[src/rtl/btn_pkg.sv]
// Shared types and constants for the button event arbiter.
// No logic of its own; holds the FSM encoding, counter widths and reset constants.
// No backpressure: package only.
package btn_pkg;

    typedef enum logic {
        ST_IDLE  = 1'b0,
        ST_OFFER = 1'b1
    } arb_state_t;

    localparam int MAX_BTN    = 16;
    localparam int DROP_CNT_W = 8;
    // Wide enough for the number of simultaneous drops with MAX_BTN buttons.
    localparam int DROP_INC_W = 5;

    // Buttons already held when reset releases must not look like fresh presses.
    localparam logic [MAX_BTN-1:0] PREV_RST_VAL = '1;

    function automatic logic [DROP_CNT_W-1:0] sat_add_drop(
        input logic [DROP_CNT_W-1:0] cnt,
        input logic [DROP_INC_W-1:0] inc
    );
        logic [DROP_CNT_W:0] sum;
        sum = {1'b0, cnt} + {{(DROP_CNT_W - DROP_INC_W + 1){1'b0}}, inc};
        return sum[DROP_CNT_W] ? '1 : sum[DROP_CNT_W-1:0];
    endfunction

endpackage

[src/rtl/btn_event_arbiter_rr_pick.sv]
// Round-robin picker: first set req bit searching upward from last+1, wrapping.
// Latency: purely combinational.
// Backpressure: none; the caller decides when to act on the grant.
module rr_pick #(
    parameter  int N_BTN = 4,
    localparam int IDX_W = $clog2(N_BTN)
) (
    input  logic [N_BTN-1:0] req,
    input  logic [IDX_W-1:0] last,
    output logic [IDX_W-1:0] grant_idx,
    output logic             any
);

    int               cand;
    logic [IDX_W-1:0] cand_idx;

    // Walk from the farthest candidate to the nearest so the nearest request overwrites.
    always_comb begin
        grant_idx = '0;
        any       = 1'b0;
        cand      = 0;
        cand_idx  = '0;
        for (int off = N_BTN; off >= 1; off--) begin
            cand     = (int'(last) + off) % N_BTN;
            cand_idx = IDX_W'(cand);
            if (req[cand_idx]) begin
                grant_idx = cand_idx;
                any       = 1'b1;
            end
        end
    end

endmodule

[src/rtl/btn_event_arbiter.sv]
// Latches debounced button rising edges and serves them round-robin as one event stream.
// Latency: 2 edges from first sampled high level to evt_valid; at most one event per 2 clocks.
// Backpressure: evt_valid/evt_idx held until evt_ready; presses on an already pending button are counted in drop_cnt. Auto-repeat under BTN_REPEAT_EN.
module btn_event_arbiter
    import btn_pkg::*;
#(
    parameter  int N_BTN         = 4,
    parameter  int REPEAT_CYCLES = 25_000_000,
    localparam int IDX_W         = $clog2(N_BTN)
) (
    input  logic                  clk,
    input  logic                  rst,
    input  logic [N_BTN-1:0]      btn_level,
    input  logic                  enable,
    output logic                  evt_valid,
    output logic [IDX_W-1:0]      evt_idx,
    input  logic                  evt_ready,
    output logic [N_BTN-1:0]      pending,
    output logic [DROP_CNT_W-1:0] drop_cnt
);

    localparam logic [N_BTN-1:0] PREV_INIT = PREV_RST_VAL[N_BTN-1:0];

    logic [N_BTN-1:0]      prev;
    logic [N_BTN-1:0]      rise;
    logic [N_BTN-1:0]      rep_rise;
    logic [N_BTN-1:0]      set_vec;
    logic [N_BTN-1:0]      clr_vec;
    logic [N_BTN-1:0]      drop_vec;
    logic [DROP_INC_W-1:0] drop_n;
    logic [IDX_W-1:0]      last;
    logic [IDX_W-1:0]      grant_idx;
    logic                  grant_any;
    arb_state_t            state;

    always_ff @(posedge clk or posedge rst) begin
        if (rst) begin
            prev <= PREV_INIT;
        end else begin
            prev <= btn_level;
        end
    end

`ifdef BTN_REPEAT_EN
    localparam int CNT_W = (REPEAT_CYCLES > 1) ? $clog2(REPEAT_CYCLES) : 1;
    localparam logic [CNT_W-1:0] CNT_LAST = CNT_W'(REPEAT_CYCLES - 1);

    logic [CNT_W-1:0] hold_cnt [N_BTN];

    always_comb begin
        rep_rise = '0;
        for (int i = 0; i < N_BTN; i++) begin
            rep_rise[i] = btn_level[i] & enable & (hold_cnt[i] == CNT_LAST);
        end
    end

    always_ff @(posedge clk or posedge rst) begin
        if (rst) begin
            for (int i = 0; i < N_BTN; i++) begin
                hold_cnt[i] <= '0;
            end
        end else begin
            for (int i = 0; i < N_BTN; i++) begin
                if (!btn_level[i] || !enable) begin
                    hold_cnt[i] <= '0;
                end else if (hold_cnt[i] == CNT_LAST) begin
                    hold_cnt[i] <= '0;
                end else begin
                    hold_cnt[i] <= hold_cnt[i] + 1'b1;
                end
            end
        end
    end
`else
    logic unused_repeat_cfg;

    assign rep_rise          = '0;
    assign unused_repeat_cfg = (REPEAT_CYCLES != 0);
`endif

    assign rise    = (btn_level & ~prev) | rep_rise;
    assign set_vec = enable ? rise : '0;

    rr_pick #(
        .N_BTN (N_BTN)
    ) u_pick (
        .req       (pending),
        .last      (last),
        .grant_idx (grant_idx),
        .any       (grant_any)
    );

    always_comb begin
        clr_vec = '0;
        if (state == ST_IDLE && grant_any) begin
            clr_vec[grant_idx] = 1'b1;
        end
    end

    // A bit being granted this cycle can accept a new press without counting a drop.
    assign drop_vec = set_vec & pending & ~clr_vec;

    always_comb begin
        drop_n = '0;
        for (int i = 0; i < N_BTN; i++) begin
            drop_n = drop_n + DROP_INC_W'(drop_vec[i]);
        end
    end

    always_ff @(posedge clk or posedge rst) begin
        if (rst) begin
            pending  <= '0;
            drop_cnt <= '0;
        end else begin
            pending  <= (pending & ~clr_vec) | set_vec;
            drop_cnt <= sat_add_drop(drop_cnt, drop_n);
        end
    end

    always_ff @(posedge clk or posedge rst) begin
        if (rst) begin
            state     <= ST_IDLE;
            evt_valid <= 1'b0;
            evt_idx   <= '0;
            last      <= IDX_W'(N_BTN - 1);
        end else begin
            case (state)
                ST_IDLE: begin
                    if (grant_any) begin
                        evt_idx   <= grant_idx;
                        evt_valid <= 1'b1;
                        last      <= grant_idx;
                        state     <= ST_OFFER;
                    end
                end
                ST_OFFER: begin
                    if (evt_ready) begin
                        evt_valid <= 1'b0;
                        state     <= ST_IDLE;
                    end
                end
                default: begin
                    evt_valid <= 1'b0;
                    state     <= ST_IDLE;
                end
            endcase
        end
    end

endmodule

[config.mk]
export PLATFORM = asap7
export DESIGN_NAME = btn_event_arbiter
export DESIGN_NICKNAME = d
export VERILOG_FILES = /design/src/rtl/btn_pkg.sv /design/src/rtl/btn_event_arbiter_rr_pick.sv /design/src/rtl/btn_event_arbiter.sv
export SDC_FILE = /design/constraint.sdc
export NUM_CORES = 1
export LEC_CHECK = 0
export CORE_MARGIN = 1
export CORE_UTILIZATION = 60
export CORNER = TC
export DETAILED_ROUTE_END_ITERATION = 10
export DONT_BUFFER_PORTS = 1
export PLACE_DENSITY = 0.86
export SYNTH_ARGS = -nofsm -noshare
export SYNTH_HDL_FRONTEND = slang
export SYNTH_HIERARCHICAL = 1
export SYNTH_MINIMUM_KEEP_SIZE = 0
export SYNTH_SLANG_ARGS = --single-unit
[constraint.sdc]
# times in ps, capacitances in fF
create_clock -name clk -period 1370 [get_ports clk]
set_clock_uncertainty 10 [all_clocks]
set_input_delay 274 -clock clk [delete_from_list [all_inputs] [get_ports clk]]
set_output_delay 274 -clock clk [all_outputs]
set_load 0.5 [all_outputs]
==> results of run 1 <==
-- worst paths after layout --
path | endpoint | cells past startpoint
setup / recovery | drop_cnt[5] | 16
hold / removal | last[1] | 1
setup reg to reg | drop_cnt[5] | 16
hold reg to reg | last[1] | 1
max in group asynchronous | prev[1] | 1
min in group asynchronous | evt_idx[0] | 1
-- report_power, final --
part / switching, mW / internal, mW / total [mW]
clock network: 0.00590 / 0.00258 / 0.00848
logic: 0.0223 / 0.0191 / 0.0414
registers: 0.00869 / 0.0293 / 0.0380
-- cell families (layout without fill, tap and decap cells) --
family	after synthesis	in the layout	share of synthesized area, %
AO/OA/AOI/OAI	23	23	14.5
XOR/XNOR	2	2	1.99
adder cells (fa/ha/maj)	4	4	4.41
buffers and inverters	31	34	9.16
flip-flops	22	22	49.4
other	1	22	0.259
AND/OR/NAND/NOR	35	35	20.2
-- cells in the final DEF (no fill, tap or decap), drive strengths merged --
cell	n
DFFASRHQN	22
OR3	3
AND3	6
AO32	1
XNOR2	2
AO21	6
OA21	5
TIEHI	22
NOR2	5
OR2	8
AND4	2
AND2	1
NOR3	1
INV	31
BUF	3
AOI21	10
MAJ	1
NAND2	6
OR4	3
FA	3
OA211	1
-- registers in the layout, summed over array words and instances (netlist names) --
signal / cells
evt_idx: 2
evt_valid: 1
pending: 4
state: 1
prev: 4
last: 2
drop_cnt: 8
-- worst register-to-register path: stages, from the launching register on --
cell and delay [ps]:
DFFASRHQNx1 69, INVx1 27, AND2x2 28, AO21x1 21, AO32x1 29, AO21x2 28, NOR2x1 27, AOI21x1 20
NAND2x1 22, FAx1 45, INVx1 20, FAx1 26, INVx1 21, FAx1 50, AND4x2 58, OR4x1 22
OA21x2 21
-- metrics by stage --
stage	setup slack, ps	cell area, µm²	hold slack [ps]	std cells	power (mW)
global placement	776	18.7	48.4	176	0.0792
global route	787	19.0	48.8	180	0.0918
floorplan	785	17.8	46.3	139	0.0768
CTS	811	19.0	46.2	180	0.0883
detailed placement	768	18.7	48.6	176	0.0801
finish	811	19.0	45.4	180	0.0878
-- per-layer routing --
layer,track usage [%],vias up,wire length (µm)
M4,3.17,15,34
M7,0,-,0
M6,0,0,0
M1,-,386,-
M5,3.24,0,14
M3,12.3,76,124
M2,14.7,566,83
-- final cells by class --
class | count | area [µm²] | area share, %
Clock buffer | 3 | 0.219 | 1.15
Inverter | 30 | 1.40 | 7.35
Clock inverter | 1 | 0.0729 | 0.383
Tap cell | 38 | 1.11 | 5.82
Sequential cell | 22 | 8.34 | 43.8
Multi-Input combinational cell | 64 | 6.94 | 36.4
Tie cell | 22 | 0.962 | 5.05
==> qor.yml, run 1 <==
ys_seq_elements: 22
yosysSeqAreaShare_pct: 49.4
clkSlewWorstSetupHoldPaths_ps: 39
postCtsSetupBuffers: 0
fp.dieW_um: 7.30
io_buffers: 0
crit_arrival_ps: 583
wl_um: 257
slew_viol_final: 0
cts_buffers: 3
fmax_mhz: 1790
synthCells: 118
cts_max_level: 1
num_rows: 19
start_kind: "flop"
synth_top_area_share_pct: 49.4
power_density_nw_per_um2: 4610
fin_nets: 154
synth_flop_cell: "DFFASRHQNx1"
criticalPathCategory: "flop to flop"
status: "completed"
rsz0062_at_grt: "no"
fin_crit_ps: 559
clock_sinks: 22
grt_overflow_total: 0
post_route_cells_drive_above_1_share_pct: 21.8
clk_latency_ps: 48
ir_drop_v: 0.00197
fin_tns_setup_ps: 0
area_delta_synth_final_pct: 12.9
cts_tree: "done"
required_ps: 1394
setup-violations-final: 0
worst_path_max_delay_cell: "DFFASRHQNx1"
netlist_area_um2: 16.9
avgSynthCellArea_um2: 0.143
fin_crit_sh_pct: 40.8
slew_headroom_pct: 37.1
num_vias: 1043
pin_count: 23
coreArea_um2: 26.9
hold_start: "last[1]"
yosys_warnings: 33
cts_buffer_depth: 2
num_antenna_cells: 0
dp_hpwl_um: 209
synth.area.top_cells: "DFFASRHQNx1, AOI21x1, INVx1"
r2r-start: "pending[3]"
dieArea_um2: 53.3
yosys-top-cells-count: "INVx1, DFFASRHQNx1, AOI21x1"
path_delay_family: "simple AND/OR/NAND/NOR gates"
hold_buffers: 0
ys_types: 26
worstMarginPinSlew_ps: 201
grt_pass1_wl_um: 444
p_leak_nw: 10.7
grt_pass1_vias: 978
cts_root_buffer: "BUFx2"
initial_core_util_pct: 62.8
cts-resized-gates: 0
hold_viol: 0
die_height_um: 7.30
fillers: 144
regToRegSetupSlack_ps: 811
gr-usage-all-layers_pct: 6.71
worst-path-buf-inv: 3
drt-wirelength-per-cell_um: 1.43
yosysTopAreaCell: "DFFASRHQNx1"
async_flop_share_pct: 100
drt_iter0_markers: 29
grt_start_max_net_pins: 23
drc_errors: 0
first_pass_iters: 3
post-synth-top-count-cell: "INVx1"
via_per_inst: 5.79
critPathMaxStageDelay_ps: 69
finish.utilization_pct: 70.9
crit_fanout: 6
cp-end-kind: "flop"
cap_violations: 0
hold_class: "flop to flop"
critPathLaunch: "pending[3]"
antenna_left: 0
place.gp.congestion: 0.508
path_cells: "INVx1, AND2x2, AO21x1, AO32x1, AO21x2, NOR2x1, AOI21x1, NAND2x1, FAx1, INVx1, FAx1, INVx1, FAx1, AND4x2, OR4x1, OA21x2"
Power figures use the tool's default switching activity.
==> run 2: changes to the inputs <==
- ABC_AREA: default -> 1
- CORE_UTILIZATION: 60 -> 56
- PLACE_DENSITY: 0.86 -> 0.85
- clock period: 1370 -> 480 ps (I/O delays scaled with it)
==> run 2 against run 1 <==
  * The run now ends with negative setup slack unresolved
  * Critical path type unchanged
  * Cell area rose by 33%
  * Flip-flop and latch count did not move
  * Largest power group unchanged
  * Non-clock buffer count rose by 32
  * Worst hold slack got worse by 30 ps
==> qor.yml, run 2 <==
cts_tree: "done"  # unchanged
num_vias: 1379  # was 1043
cts_root_buffer: "BUFx2"  # unchanged
first_pass_iters: 4  # was 3
rsz0062_at_grt: "yes"  # was no
dp_cells: 240  # was 176
status: "finished with violations"  # was completed
die_height_um: 7.96  # was 7.30 µm
grt_start_max_net_pins: 23  # unchanged
yosysTopAreaCell: "DFFASRHQNx1"  # unchanged
cts_buffers: 3  # unchanged
setup-violations-final: 8  # was 0
hold_buffers: 0  # unchanged
slew_viol_final: 0  # unchanged
fp.dieW_um: 7.96  # was 7.30 µm
pin_count: 23  # unchanged
hold_viol: 0  # unchanged
fin_crit_sh_pct: 117  # was 40.8%
drc_errors: 0  # unchanged
netlist_area_um2: 19.9  # was 16.9 µm²
largest_register_ffs: 8  # unchanged
post-synth-top-count-cell: "INVx1"  # unchanged
num_antenna_cells: 0  # unchanged
clkSlewWorstSetupHoldPaths_ps: 37  # was 39 ps
ys_types: 26  # unchanged
regArea_um2: 8.34  # unchanged
gr-usage-all-layers_pct: 7.47  # was 6.71%
cap_violations: 0  # unchanged
final_common_cell: "BUFx3"  # was INVx1
drt-wirelength-per-cell_um: 1.45  # was 1.43 µm
place.gp.congestion: 0.506  # was 0.508
regToRegSetupSlack_ps: -83  # was 811 ps
grt_pass1_vias: 1300  # was 978
layout_common_cells: "BUFx3, INVx1, DFFASRHQNx1, TIEHIx1, NAND2x1"  # was INVx1, DFFASRHQNx1, TIEHIx1
io_buffers: 0  # unchanged
crit_fanout: 7  # was 6
worstMarginPinSlew_ps: 199  # was 201 ps
pwr-share-comb_pct: 68.4  # was 47.1%
swShare_pct: 43.7  # was 42.0%
ys_seq_elements: 22  # unchanged
fillers: 160  # was 144
via_per_inst: 5.56  # was 5.79
ir_drop_v: 0.0108  # was 0.00197 V
intPower_mw: 0.231  # was 0.0509 mW
drt_iter0_markers: 13  # was 29
required_ps: 501  # was 1394 ps
criticalPathCategory: "flop to flop"  # unchanged
clk_latency_ps: 48  # about the same
cts_max_level: 1  # unchanged
num_rows: 21  # was 19
worst_slack_ps: -83.3  # was 811 ps
busiest_layer: "M3"  # was M2
total_switching_power_mw: 0.180  # was 0.0369 mW
async_flop_share_pct: 100  # unchanged
antenna_left: 0  # unchanged
finish.utilization_pct: 75.8  # was 70.9%
cts_buffer_depth: 2  # unchanged
grt_pass1_wl_um: 579  # was 444 µm
start_kind: "flop"  # unchanged
pwr-share-clk_pct: 7.2  # was 9.7%
m4_usage_pct: 3.07  # was 3.17%
seqPwrFrac_pct: 24.4  # was 43.2%
avgSynthCellArea_um2: 0.132  # was 0.143 µm²
layout.cells.non_filler: 248  # was 180
initial_core_util_pct: 59.5  # was 62.8%
synth_flop_cell: "DFFASRHQNx1"  # unchanged
dp_slack_ps: -80.5  # was 768 ps
fin_crit_ps: 563  # was 559 ps
top_regs: "drop_cnt (8), pending (4), prev (4)"  # unchanged
synthCells: 150  # was 118
multi_input_area_um2: 9.83  # was 6.94 µm²
top_register: "drop_cnt"  # unchanged
power_density_nw_per_um2: 16300  # was 4610 nW/µm²
fmax_mhz: 1780  # was 1790 MHz
dp_hpwl_um: 302  # was 209 µm
critPathMaxStageDelay_ps: 62  # was 69 ps
synth.area.top_cells: "DFFASRHQNx1, NAND2x1, INVx1"  # was DFFASRHQNx1, AOI21x1, INVx1
coreArea_um2: 33.4  # was 26.9 µm²
slew_headroom_pct: 37.9  # was 37.1%
synth_top_area_share_pct: 42.0  # was 49.4%
fin_nets: 218  # was 154
worst_path_max_delay_cell: "DFFASRHQNx1"  # unchanged
p_leak_nw: 17.3  # was 10.7 nW
dieArea_um2: 63.3  # was 53.3 µm²
use_m3_pct: 16.9  # was 12.3%
cts-resized-gates: 0  # unchanged
wl_um: 359  # was 257 µm
area_delta_synth_final_pct: 27.3  # was 12.9%
yosys-top-cells-count: "INVx1, DFFASRHQNx1, NAND2x1"  # was INVx1, DFFASRHQNx1, AOI21x1
post_route_cells_drive_above_1_share_pct: 31.6  # was 21.8%
clock_sinks: 22  # unchanged
violations: "negative setup slack"
hold_class: "input port to flop"  # was flop to flop
grt_overflow_total: 0  # unchanged
cp-end-kind: "flop"  # unchanged
yosysSeqAreaShare_pct: 42.0  # was 49.4%
fin_tns_setup_ps: -505  # was 0 ps
path_cells: "INVx1, BUFx6f, XOR2x1, OAI21x1, NAND2x1, AOI211x1, NOR2x1, NOR2x1, AO21x1, OR2x2, FAx1, INVx1, FAx1, INVx2, FAx1, NAND3x2, NOR2x2, AND2x2, NOR2x1"  # was INVx1, AND2x2, AO21x1, AO32x1, AO21x2, NOR2x1, AOI21x1, NAND2x1, FAx1, INVx1, FAx1, INVx1, FAx1, AND4x2, OR4x1, OA21x2
crit_arrival_ps: 585  # was 583 ps
yosys_warnings: 33  # unchanged
m2_usage_pct: 15.0  # was 14.7%
==> run 2: worst max-delay path: cells and delay by family (launching register included) <==
family | cells | cell delay, ps
compound gates | 3 | 68
xor+xnor | 1 | 33
simple gates | 8 | 179
buf+inv | 4 | 75
flops | 1 | 62
fa+ha+maj | 3 | 116
==> run 2: per-layer routing <==
metal	wire, µm	part of all wire, %
M2	114	32
M7	0	0
M5	11	3.1
M6	0	0
M3	197	55
M4	36	10
==> run 2: stage by stage <==
step / hold slack, ps / power (mW) / cell area (µm²)
2_1_floorplan: 57.4 / 0.301 / 21.0
3_3_place_gp: 59.7 / 0.366 / 24.6
3_5_place_dp: 61.4 / 0.373 / 24.6
4_1_cts: 15.5 / 0.411 / 25.2
5_1_grt: 12.0 / 0.427 / 25.3
6_report: 15.6 / 0.411 / 25.3
==> run 2: kinds of logic (layout without fill, tap and decap cells) <==
group | count (synthesis) | count (layout) | synth area share, %
AND/OR/NAND/NOR | 52 | 52 | 25.2
buffers and inverters | 36 | 71 | 9.02
AO/OA/AOI/OAI | 32 | 32 | 17.2
flip-flops | 22 | 22 | 42.0
XOR/XNOR | 4 | 4 | 3.30
adder cells (fa/ha/maj) | 3 | 3 | 3.08
other | 1 | 22 | 0.220
==> run 2: path summary, 6_finish.rpt <==
path	to	cells after the start	start
max	drop_cnt[6]	19	last[0]
min reg2reg	pending[1]	2	pending[1]
max reg2reg	drop_cnt[6]	19	last[0]
min in group asynchronous	drop_cnt[0]	1	rst
min	prev[0]	0	btn_level[0]
max in group asynchronous	last[1]	1	rst
==> run 2: cell type report <==
cell class / count / area share, %
sequential: 22 / 33.0
timing repair buffer: 32 / 11.3
multi-input combinational: 91 / 38.8
tie: 22 / 3.80
clock buffer: 4 / 1.56
tap: 42 / 4.84
inverter: 35 / 6.69
==> run 2: what timing repair did <==
action / in CTS / in global routing
setup buffers: 3 / 3
cloned: 0 / 0
pin swaps: 3 / 5
endpoints found under the setup margin: 8 / 8
==> run 2: power by group through the flow <==
stage / Clock (mW) / Sequential [mW] / Combinational (mW)
2_1_floorplan: 0 / 0.100 / 0.201
3_3_place_gp: 0 / 0.102 / 0.265
3_5_place_dp: 0 / 0.102 / 0.270
4_1_cts: 0.0295 / 0.100 / 0.281
5_1_grt: 0.0309 / 0.102 / 0.295
6_report: 0.0296 / 0.100 / 0.281
